### src/rtl/seq_mult_4x4.sv
// Sequential 4x4 unsigned shift-and-add multiplier with a start/busy/done handshake.
// Each RUN cycle adds the gated multiplicand into the high accumulator, then shifts {carry,S,Q} right by one.
module seq_mult_4x4 (
  input  logic       clk,
  input  logic       rst,
  input  logic       start,
  input  logic [3:0] a,
  input  logic [3:0] b,
  output logic       busy,
  output logic       done,
  output logic [7:0] product
);

  localparam int unsigned OP_W  = 4;
  localparam int unsigned CNT_W = 3;
  localparam int unsigned RES_W = 2 * OP_W;

  typedef enum logic [1:0] {
    IDLE = 2'd0,
    RUN  = 2'd1,
    DONE = 2'd2
  } state_t;

  state_t           state, state_next;
  logic [OP_W-1:0]  m, m_next;
  logic [OP_W-1:0]  acc, acc_next;
  logic [OP_W-1:0]  q, q_next;
  logic [CNT_W-1:0] cnt, cnt_next;
  logic [RES_W-1:0] prod, prod_next;
  logic             busy_next, done_next;

  // Four-bit adder stage: A = ACC, B = multiplicand gated by the multiplier LSB.
  logic [OP_W-1:0] add_b;
  logic [OP_W-1:0] add_s;
  logic            add_carry;

  always_comb begin
    add_b              = q[0] ? m : '0;
    {add_carry, add_s} = (OP_W + 1)'(acc) + (OP_W + 1)'(add_b);
  end

  // State and datapath registers.
  always_ff @(posedge clk) begin
    if (rst) begin
      state <= IDLE;
      m     <= '0;
      acc   <= '0;
      q     <= '0;
      cnt   <= '0;
      prod  <= '0;
      busy  <= 1'b0;
      done  <= 1'b0;
    end else begin
      state <= state_next;
      m     <= m_next;
      acc   <= acc_next;
      q     <= q_next;
      cnt   <= cnt_next;
      prod  <= prod_next;
      busy  <= busy_next;
      done  <= done_next;
    end
  end

  // Next-state and datapath update.
  always_comb begin
    state_next = state;
    m_next     = m;
    acc_next   = acc;
    q_next     = q;
    cnt_next   = cnt;
    prod_next  = prod;
    unique case (state)
      IDLE: begin
        if (start) begin
          m_next     = a;
          q_next     = b;
          acc_next   = '0;
          cnt_next   = '0;
          state_next = RUN;
        end
      end
      RUN: begin
        // The adder carry becomes the new ACC MSB; it is never dropped.
        acc_next = {add_carry, add_s[OP_W-1:1]};
        q_next   = {add_s[0], q[OP_W-1:1]};
        cnt_next = cnt + CNT_W'(1);
        if (cnt == CNT_W'(OP_W - 1)) begin
          prod_next  = {acc_next, q_next};
          state_next = DONE;
        end
      end
      DONE: begin
        state_next = IDLE;
      end
      default: begin
        state_next = IDLE;
      end
    endcase
    // Handshake flags are registered from the next state so they track the state register.
    busy_next = (state_next == RUN);
    done_next = (state_next == DONE);
  end

  assign product = prod;

endmodule
### config.mk
export PLATFORM = asap7
export DESIGN_NAME = seq_mult_4x4
export DESIGN_NICKNAME = d
export VERILOG_FILES = /design/src/rtl/seq_mult_4x4.sv
export SDC_FILE = /design/constraint.sdc
export NUM_CORES = 1
export LEC_CHECK = 0
export BUFFER_PORTS_ARGS = -buffer_cell BUFx2_ASAP7_75t_R
export CORE_UTILIZATION = 50
export CORNER = BC
export CTS_CLUSTER_SIZE = 16
export DETAILED_ROUTE_END_ITERATION = 8
export PLACE_DENSITY = 0.75
export SETUP_SLACK_MARGIN = 30.0
export SYNTH_ARGS = -nofsm -noshare
export SYNTH_HDL_FRONTEND = slang
export SYNTH_SLANG_ARGS = --single-unit
export TNS_END_PERCENT = 20
### constraint.sdc
# times in ps, capacitances in fF
create_clock -name clk -period 270 [get_ports clk]
set_clock_uncertainty 20 [all_clocks]
set_input_delay 40.5 -clock clk [delete_from_list [all_inputs] [get_ports clk]]
set_output_delay 40.5 -clock clk [all_outputs]
set_load 1 [all_outputs]
==> results of run 1 <==
cell families after synthesis:
logic type | synth area share [%]
flip-flops | 40.1
buffers and inverters | 7.13
AND/OR/NAND/NOR | 25.2
adder cells (fa/ha/maj) | 1.12
XOR/XNOR | 2.72
AO/OA/AOI/OAI | 23.7
area by class of cell:
cell class / instances / share of cell area, %
clock buffer: 4 / 1.39
inverter: 20 / 4.22
sequential: 25 / 34.6
timing repair buffer: 23 / 8.03
tap: 44 / 6.09
multi-input combinational: 92 / 45.6
registers in the layout (all words and copies together), names as in the netlist:
signal / count
q: 4
product: 8
busy: 1
done: 1
m: 4
acc: 4
cnt: 3
per-stage QoR:
step                util, %  hold WS (ps)
finish                 59.1          1.40
CTS                    58.9          1.15
floorplan                 -          15.8
global placement       57.9          17.1
global route           59.1        0.0928
detailed placement     57.9          17.6
Yosys cell counts, drive strengths merged (2+ instances only):
library cell / n
AO32: 2
XNOR2: 3
BUF: 4
DFFHQN: 25
AOI21: 2
OA211: 12
AND2: 9
NOR2: 7
AND3: 2
AO21: 8
INV: 20
OA21: 6
AO221: 2
NAND2: 14
OR3: 9
OAI21: 2
OR2: 6
worst paths after layout:
path | endpoint | cells after the start | start
hold reg to reg | cnt[2] | 1 | cnt[2]
setup reg to reg | product[5] | 7 | q[0]
hold / removal | m[3] | 2 | a[3]
setup / recovery | product[5] | 7 | q[0]
timing repair:
item / CTS / global route
hold buffers: 1 / 1
setup endpoints to repair: 0 / 0
setup buffers: 0 / 0
endpoints found under the hold margin: 4 / 1
metal layers:
layer  routed length (um)  vias to the layer above
M7                      0                        -
M6                      0                        0
M5                     13                        0
M4                     22                       15
M3                    182                       57
M2                    117                      708
M1                      -                      521
report_power, final:
group / internal (uW) / switching, uW
Sequential: 145 / 5.86
Combinational: 16.8 / 17.9
Clock: 20.0 / 41.7
Total: 181 / 65.5
==> out/qor.csv, run 1 <==
stage;metric;value;unit
layout;instances_no_fill;208;
clock_tree;clk_latency;37;ps
grt;grt_usage;6.77;%
clock_tree;cts_buffer_depth;2;
clock_tree;cts.sinks;25;
logic_synthesis;synth.area.top_cells;DFFHQNx1, OA211x2, NAND2x1;
pwr;finalPower;247;uW
worst_setup_path;cp_slowest_stage_delay;45;ps
logic_synthesis;syn_nets;153;
sta;finalHoldViolCount;0;
drt;post_drt_wl_per_cell;1.62;um
logic_synthesis;synth_top_area_share;40.1;%
drt;drt_iter0_drc;31;
grt;grt_use_m2;13.8;%
logic_synthesis;synth_top_cell_by_area;DFFHQNx1;
logic_synthesis;syn_inst;141;
layout;syn2layout_area_growth;15.7;%
place;gp_congestion;0.463;
hold_path;min_path_type;in2reg;
place;placed_cell_area;20.6;um^2
drt;drc;0;
floorplan;core;35.6;um^2
floorplan;die_h;8.03;um
sta;drv_slew;0;
logic_synthesis;synth.distinct_cells;31;
drt;route.vias.total;1301;
worst_setup_path;crit_type;reg2reg;
worst_setup_path;cp_max_fo;8;
grt;grt-busiest-layer;M3;
drt;routed_wl;336;um
drt;dr.pass1.iters;3;
sta;rsz0062_at_grt;false;
floorplan;die_w;8.03;um
grt;globalRoutem3Util;14.6;%
sta;relSlewSlack;71.8;%
logic_synthesis;syn_area;18.2;um^2
worst_setup_path;arrival;246;ps
layout;design_area;21.1;um^2
floorplan;start_util;51.1;%
worst_setup_path;cp_top_family;XOR/XNOR gates;
layout;nNetsFinal;177;
floorplan;io_pins;21;
grt;grt_max_degree;20;
layout;num_antenna_cells;0;
worst_setup_path;worst_path_most_repeated_cell;XNOR2x2;
layout;multiInputGateArea;9.61;um^2
clock_tree;root_buffer;BUFx2;
sta;min_period;231;ps
run_status;status;completed;
layout;layout_commonest_cell;BUFx2;
logic_synthesis;synth_ff_type;DFFHQNx1;
clock_tree;cts.clk_slew.worst_paths;31;ps
floorplan;row_count;22;
clock_tree;htreeDepth;1;
sta;setup_viol;0;
pwr;cellLeakagePower;0.0133;uW
place;dp.cells;202;
grt;grt_use_m4;1.83;%
worst_setup_path;cp-end-kind;flop;
worst_setup_path;cp_cell_sequence;BUFx3 -> OR2x6 -> FAx1 -> XNOR2x2 -> XNOR2x2 -> OR3x1 -> OA211x2;
drt;ant_nets;0;
clock_tree;cts_tree;done;
clock_tree;cts_resized;0;
logic_synthesis;yosys_warnings;1;
pwr;vdd_drop_max;2830;uV
logic_synthesis;syn_area_per_cell;0.129;um^2
grt;overflow;0;
sta;fmax;4330;MHz
sta;fin_ws;39.3;ps
sta;worstMarginPinSlew;90.1;ps
sta;fin_crit_sh;85.5;%
worst_setup_path;slowest_stage;DFFHQNx1;
logic_synthesis;ys_ff_latch;25;
drt;vias_per_cell;6.25;
worst_setup_path;worstSetupStartpointType;flop;
run;drv_cap;0;
layout;mostFrequentLayoutCells;BUFx2, DFFHQNx1, INVx1, NAND2x1, OA211x2;
logic_synthesis;ys_seq_area_share;40.1;%
place;dpl.hpwl;252;um
sta;fin_setup_tns;0;ps
grt;grt_pass1_vias;1279;
worst_setup_path;cp_num_buf_inv;1;
clock_tree;numCtsBuffers;3;
place;portBuffers;20;
place;pre_cts_slack;36.8;ps
layout;ff_latch_area;7.29;um^2
floorplan;die_area;64.5;um^2
worst_setup_path;crit_required;286;ps
logic_synthesis;async_reset_ff_share;0;%
worst_setup_path;r2r_setup_slack;39;ps
grt;grt_pass1_wl;568;um
pwr;p_per_area;11700;nW/um^2
layout;fillers;192;
layout;drive_gt1_share;40.9;%
No activity file was read; power rests on OpenSTA's default activity.
==> run 2: changes to the inputs <==
- clock period: 270 -> 256 ps (I/O delays scaled with it)
==> run 2 against run 1 <==
Compared with the run above:
- die area unchanged
- fmax increased by 2.9%
- first-iteration DRC count up 32%
- critical path depth down 1
- cell count up 1.9%
- sequential cell count did not move
- core utilization up 0.90 points
- via count increased by 1.2%
- global-route usage decreased by 0.31 points
- critical path type unchanged
==> out/qor.csv, run 2 (synthesis results as in run 1) <==
stage;metric;value;unit;change
place;dpl.hpwl;249;um;was 252 um
layout;largest_register_ffs;8;;unchanged
pwr;combPwrFrac;14.5;%;was 14.1%
sta;worstMarginPinSlew;92.7;ps;was 90.1 ps
floorplan;row_count;22;;unchanged
layout;fillers;210;;was 192
worst_setup_path;cp-end-kind;flop;;unchanged
layout;ff_latch_area;7.30;um^2;was 7.29 um^2
floorplan;die_h;8.03;um;unchanged
pwr;netSwitchingFraction;26.5;%;about the same
floorplan;io_pins;21;;unchanged
grt;grt_pass1_vias;1263;;was 1279
floorplan;core;35.6;um^2;unchanged
pwr;power.internal;193;uW;was 181 uW
pwr;p_sw;69.7;uW;was 65.5 uW
place;portBuffers;20;;unchanged
worst_setup_path;worstSetupStartpointType;flop;;unchanged
sta;min_period;224;ps;was 231 ps
pwr;finalPower;263;uW;was 247 uW
drt;route.vias.total;1316;;was 1301
grt;grt_max_degree;20;;unchanged
worst_setup_path;arrival;242;ps;was 246 ps
clock_tree;cts.clk_slew.worst_paths;30;ps;was 31 ps
sta;fin_setup_tns;0;ps;unchanged
drt;dr_wl_m4;26;um;was 22 um
drt;ant_nets;0;;unchanged
floorplan;die_w;8.03;um;unchanged
layout;multiInputGateArea;9.61;um^2;unchanged
drt;drc;0;;unchanged
floorplan;start_util;51.1;%;unchanged
drt;vias_per_cell;6.21;;was 6.25
sta;fin_hold_ws;6.36;ps;was 1.40 ps
pwr;vdd_drop_max;3450;uV;was 2830 uV
pwr;p_per_area;12300;nW/um^2;was 11700 nW/um^2
layout;num_antenna_cells;0;;unchanged
drt;highest_layer;M5;;unchanged
worst_setup_path;crit_required;274;ps;was 286 ps
layout;layout_commonest_cell;BUFx2;;unchanged
sta;setup_viol;0;;unchanged
hold_path;min_path_type;in2reg;;unchanged
drt;post_drt_wl_per_cell;1.56;um;was 1.62 um
layout;final_core_util;60.0;%;was 59.1%
clock_tree;cts.sinks;25;;unchanged
layout;drive_gt1_share;42.9;%;was 40.9%
sta;rsz0062_at_grt;true;;was false
pwr;cellLeakagePower;0.0135;uW;was 0.0133 uW
clock_tree;numCtsBuffers;3;;unchanged
sta;fin_ws;31.8;ps;was 39.3 ps
pwr;p_seq_share;60.7;%;was 61.0%
worst_setup_path;cp_max_fo;5;;was 8
sta;relSlewSlack;71.0;%;was 71.8%
drt;drt_iter0_drc;41;;was 31
clock_tree;clk_latency;36;ps;was 37 ps
clock_tree;root_buffer;BUFx2;;unchanged
sta;finalHoldViolCount;0;;unchanged
drt;wl_m3;159;um;was 182 um
place;pre_cts_slack;24.2;ps;was 36.8 ps
run;drv_cap;0;;unchanged
grt;grt_pass1_wl;546;um;was 568 um
drt;dr.pass1.iters;3;;unchanged
layout;mostFrequentLayoutCells;BUFx2, DFFHQNx1, INVx1, NAND2x1, OA211x2;;unchanged
clock_tree;cts_tree;done;;unchanged
sta;drv_slew;0;;unchanged
grt;overflow;0;;unchanged
place;gp_congestion;0.484;;was 0.463
run_status;status;completed;;unchanged
floorplan;die_area;64.5;um^2;unchanged
sta;fin_crit_sh;87.6;%;was 85.5%
layout;nNetsFinal;181;;was 177
layout;syn2layout_area_growth;17.5;%;was 15.7%
clock_tree;cts_buffer_depth;2;;unchanged
worst_setup_path;crit_type;reg2reg;;unchanged
clock_tree;htreeDepth;1;;unchanged
sta;fmax;4460;MHz;was 4330 MHz
pwr;clockPowerShare;24.8;%;was 25.0%
drt;wl_m2;129;um;was 117 um
drt;routed_wl;331;um;was 336 um
grt;grt_usage;6.46;%;was 6.77%
==> run 2: cell types whose count changed in the layout (fill, tap and decap cells not counted) <==
cell | before | now
DFFHQNx2 | 0 | 1
BUFx3 | 1 | 2
DFFHQNx1 | 25 | 24
BUFx2 | 26 | 29
==> run 2: stage by stage <==
stage                     area [um^2]  std cells
after floorplan                  18.2        141
after global placement           20.6        202
after detailed placement         20.6        202
after CTS                        21.3        211
after global routing             21.4        212
final                            21.4        212
==> run 2: layout make-up <==
type,instances,share of cell area [%]
Multi-Input combinational cell,92,45.0
Inverter,20,4.16
Tap cell,44,6.00
Clock buffer,4,1.36
Sequential cell,25,34.2
Timing Repair Buffer,27,9.35
==> run 2: path summary, 6_finish.rpt <==
path,startpoint,end,slack [ps],depth (start not counted)
min,rst,product[7],6,3
max reg2reg,q[0],product[5],32,6
min reg2reg,cnt[2],cnt[2],19,1
max,q[0],product[5],32,6
==> run 2: power groups by stage <==
stage / registers, uW / clock network, uW / logic (uW)
finish: 159 / 65.2 / 38.1
global route: 160 / 69.0 / 39.8
CTS: 160 / 65.8 / 37.0
detailed placement: 165 / 0 / 35.2
global placement: 165 / 0 / 34.9
floorplan: 163 / 0 / 30.3
==> run 2: critical path, stage by stage (launching register included) <==
cell      delay (ps)
DFFHQNx2          54
OR3x1             29
FAx1              24
XNOR2x2           27
XNOR2x2           25
OR3x1             20
OA211x2           25
==> run 2: routing by layer <==
metal  up-vias  track usage [%]
M1         528                -
M2         705             13.6
M3          65             13.2
M4          18             1.57
M5           0             3.17
M6           0                0
M7           -                0
==> run 2: repair_timing <==
item | in CTS | in global routing
setup endpoints to repair | 1 | 1
hold buffers | 5 | 0
cloned | 0 | 0
setup buffers | 0 | 1
endpoints found under the hold margin | 8 | 0
resized for setup | 1 | 0
==> run 3: changes to the inputs <==
- BUFFER_PORTS_ARGS: -buffer_cell BUFx2_ASAP7_75t_R -> default
- DONT_BUFFER_PORTS: default -> 1
- PLACE_DENSITY: 0.75 -> 0.7
- SETUP_SLACK_MARGIN: 30.0 -> default
==> run 3 against run 2 <==
Compared with the run above:
- combinational power decreased by 3%
- clock-buffer cell count unchanged
- cell count decreased by 5.2%
- non-clock buffer count decreased by 11
- critical path type unchanged
- largest power group unchanged
- highest routed layer unchanged
==> out/qor.csv, run 3 (synthesis results as in run 1) <==
stage;metric;value;unit;change
grt;grt_max_degree;20;;unchanged
drt;dr.pass1.iters;4;;was 3
drt;dr_wl_m4;28;um;was 26 um
worst_setup_path;arrival;248;ps;was 242 ps
layout;multiInputGateArea;9.61;um^2;unchanged
layout;drive_gt1_share;38.2;%;was 42.9%
pwr;netSwitchingFraction;26.6;%;was 26.5%
clock_tree;cts.clk_slew.worst_paths;31;ps;was 30 ps
sta;relSlewSlack;72.9;%;was 71.0%
worst_setup_path;cp_cell_sequence;OR3x1 -> FAx1 -> XNOR2x2 -> XNOR2x2 -> OR3x1 -> OA211x2;;unchanged
worst_setup_path;cp_max_fo;5;;unchanged
clock_tree;cts_tree;done;;unchanged
layout;syn2layout_area_growth;13.1;%;was 17.5%
place;portBuffers;0;;was 20
pwr;p_sw;69.4;uW;was 69.7 uW
layout;design_area;20.6;um^2;was 21.4 um^2
drt;routed_wl;320;um;was 331 um
drt;drt_iter0_drc;32;;was 41
worst_setup_path;cp_top_family;flip-flops;;unchanged
drt;highest_layer;M5;;unchanged
pwr;combPwrFrac;14.2;%;was 14.5%
worst_setup_path;r2r_setup_slack;27;ps;was 32 ps
layout;fillers;192;;was 210
floorplan;core;35.6;um^2;unchanged
floorplan;die_area;64.5;um^2;unchanged
clock_tree;cts_buffer_depth;2;;unchanged
drt;drc;0;;unchanged
grt;overflow;0;;unchanged
floorplan;die_h;8.03;um;unchanged
worst_setup_path;cp-end-kind;flop;;unchanged
pwr;p_per_area;12700;nW/um^2;was 12300 nW/um^2
clock_tree;post-cts-setup-buffers;0;;unchanged
drt;ant_nets;0;;unchanged
clock_tree;clk_latency;37;ps;was 36 ps
layout;ff_latch_area;7.29;um^2;was 7.30 um^2
worst_setup_path;crit_end;product[5];;unchanged
run_status;status;completed;;unchanged
floorplan;row_count;22;;unchanged
clock_tree;postCtsHoldBufs;13;;was 5
drt;post_drt_wl_per_cell;1.59;um;was 1.56 um
worst_setup_path;cp_slowest_stage_delay;55;ps;was 54 ps
pwr;p_seq_share;60.7;%;about the same
worst_setup_path;crit_required;274;ps;about the same
sta;rsz0062_at_grt;false;;was true
sta;fin_crit_sh;89.6;%;was 87.6%
place;dpl.hpwl;233;um;was 249 um
layout;num_antenna_cells;0;;unchanged
sta;fmax;4360;MHz;was 4460 MHz
layout;layout_commonest_cell;DFFHQNx1;;was BUFx2
worst_setup_path;critical_path_depth;6;;unchanged
run;drv_cap;0;;unchanged
grt;grt_usage;6.40;%;was 6.46%
floorplan;start_util;51.1;%;unchanged
drt;vias_per_cell;6.29;;was 6.21
drt;route.vias.total;1265;;was 1316
sta;setup_viol;0;;unchanged
hold_path;min_path_type;in2reg;;unchanged
clock_tree;numCtsBuffers;3;;unchanged
layout;nNetsFinal;170;;was 181
worst_setup_path;r2r-start;q[0];;unchanged
worst_setup_path;critPathLaunch;q[0];;unchanged
drt;wl_m2;121;um;was 129 um
sta;fin_setup_tns;0;ps;unchanged
clock_tree;root_buffer;BUFx2;;unchanged
worst_setup_path;crit_type;reg2reg;;unchanged
sta;min_period;229;ps;was 224 ps
worst_setup_path;worst-r2r-cell-count;6;;unchanged
worst_setup_path;rr_endpoint;product[5];;unchanged
sta;drv_slew;0;;unchanged
clock_tree;htreeDepth;1;;unchanged
worst_setup_path;cp_num_buf_inv;0;;unchanged
worst_setup_path;slowest_stage;DFFHQNx1;;was DFFHQNx2
layout;largest_register_ffs;8;;unchanged
pwr;vdd_drop_max;2830;uV;was 3450 uV
sta;finalHoldViolCount;0;;unchanged
pwr;clockPowerShare;25.2;%;was 24.8%
pwr;power.internal;192;uW;was 193 uW
sta;worstMarginPinSlew;86.8;ps;was 92.7 ps
worst_setup_path;worstSetupStartpointType;flop;;unchanged
place;gp_congestion;0.490;;was 0.484
floorplan;die_w;8.03;um;unchanged
grt;grt_pass1_vias;1261;;was 1263
place;placed_cell_area;19.3;um^2;was 20.6 um^2
drt;wl_m3;157;um;was 159 um
clock_tree;cts_resized;0;;was 1
layout;mostFrequentLayoutCells;DFFHQNx1, INVx1, BUFx2, NAND2x1, OA211x2;;was BUFx2, DFFHQNx1, INVx1, NAND2x1, OA211x2
pwr;cellLeakagePower;0.0130;uW;was 0.0135 uW
clock_tree;cts.sinks;25;;unchanged
grt;grt_pass1_wl;539;um;was 546 um
floorplan;io_pins;21;;unchanged
[run 3: cell types whose count changed in the layout (fill, tap and decap cells not counted)]
cell,previous run,this run
BUFx2,29,17
BUFx3,2,3
DFFHQNx1,24,25
DFFHQNx2,1,0
[run 3: cell type report]
class,instances,area share (%)
multi-input combinational,92,46.7
sequential,25,35.4
tap,44,6.24
timing repair buffer,16,5.88
inverter,20,4.32
clock buffer,4,1.42
[run 3: metrics by stage]
stage / worst slack [ps] / std cells / util, % / total power [uW] / hold WS (ps)
6_report: 26.6 / 201 / 57.8 / 261 / 3.47
5_1_grt: 20.6 / 201 / 57.8 / 268 / 4.08
4_1_cts: 28.0 / 201 / 57.8 / 262 / 3.51
3_5_place_dp: 22.6 / 184 / 54.3 / 196 / 13.9
3_3_place_gp: 26.9 / 184 / 54.3 / 195 / 13.8
2_1_floorplan: 28.3 / 141 / - / 194 / 15.8
[run 3: worst min path at each step]
stage,start,endpoint,depth (start not counted)
3_3_place_gp,rst,product[7],1
3_5_place_dp,rst,product[7],1
5_1_grt,rst,acc[2],3
6_report,rst,acc[2],3
2_1_floorplan,cnt[2],cnt[2],1
4_1_cts,rst,acc[2],3
[run 3: metal layers]
layer / track usage, % / up-vias
M1: - / 507
M2: 12.9 / 668
M3: 13.9 / 75
M4: 2.01 / 15
M5: 2.25 / 0
M6: 0 / 0
M7: 0 / -
[run 3: worst register-to-register path: stages (launching register included)]
cell	delay [ps]
DFFHQNx1	55
OR3x1	33
FAx1	26
XNOR2x2	27
XNOR2x2	25
OR3x1	20
OA211x2	25
[run 3: power by group through the flow]
stage          logic (uW)  clock network (uW)  registers (uW)
2_1_floorplan        30.2                   0             163
3_3_place_gp         31.2                   0             164
3_5_place_dp         31.3                   0             164
4_1_cts              36.9                66.8             159
5_1_grt              38.5                70.3             159
6_report             37.0                65.8             159
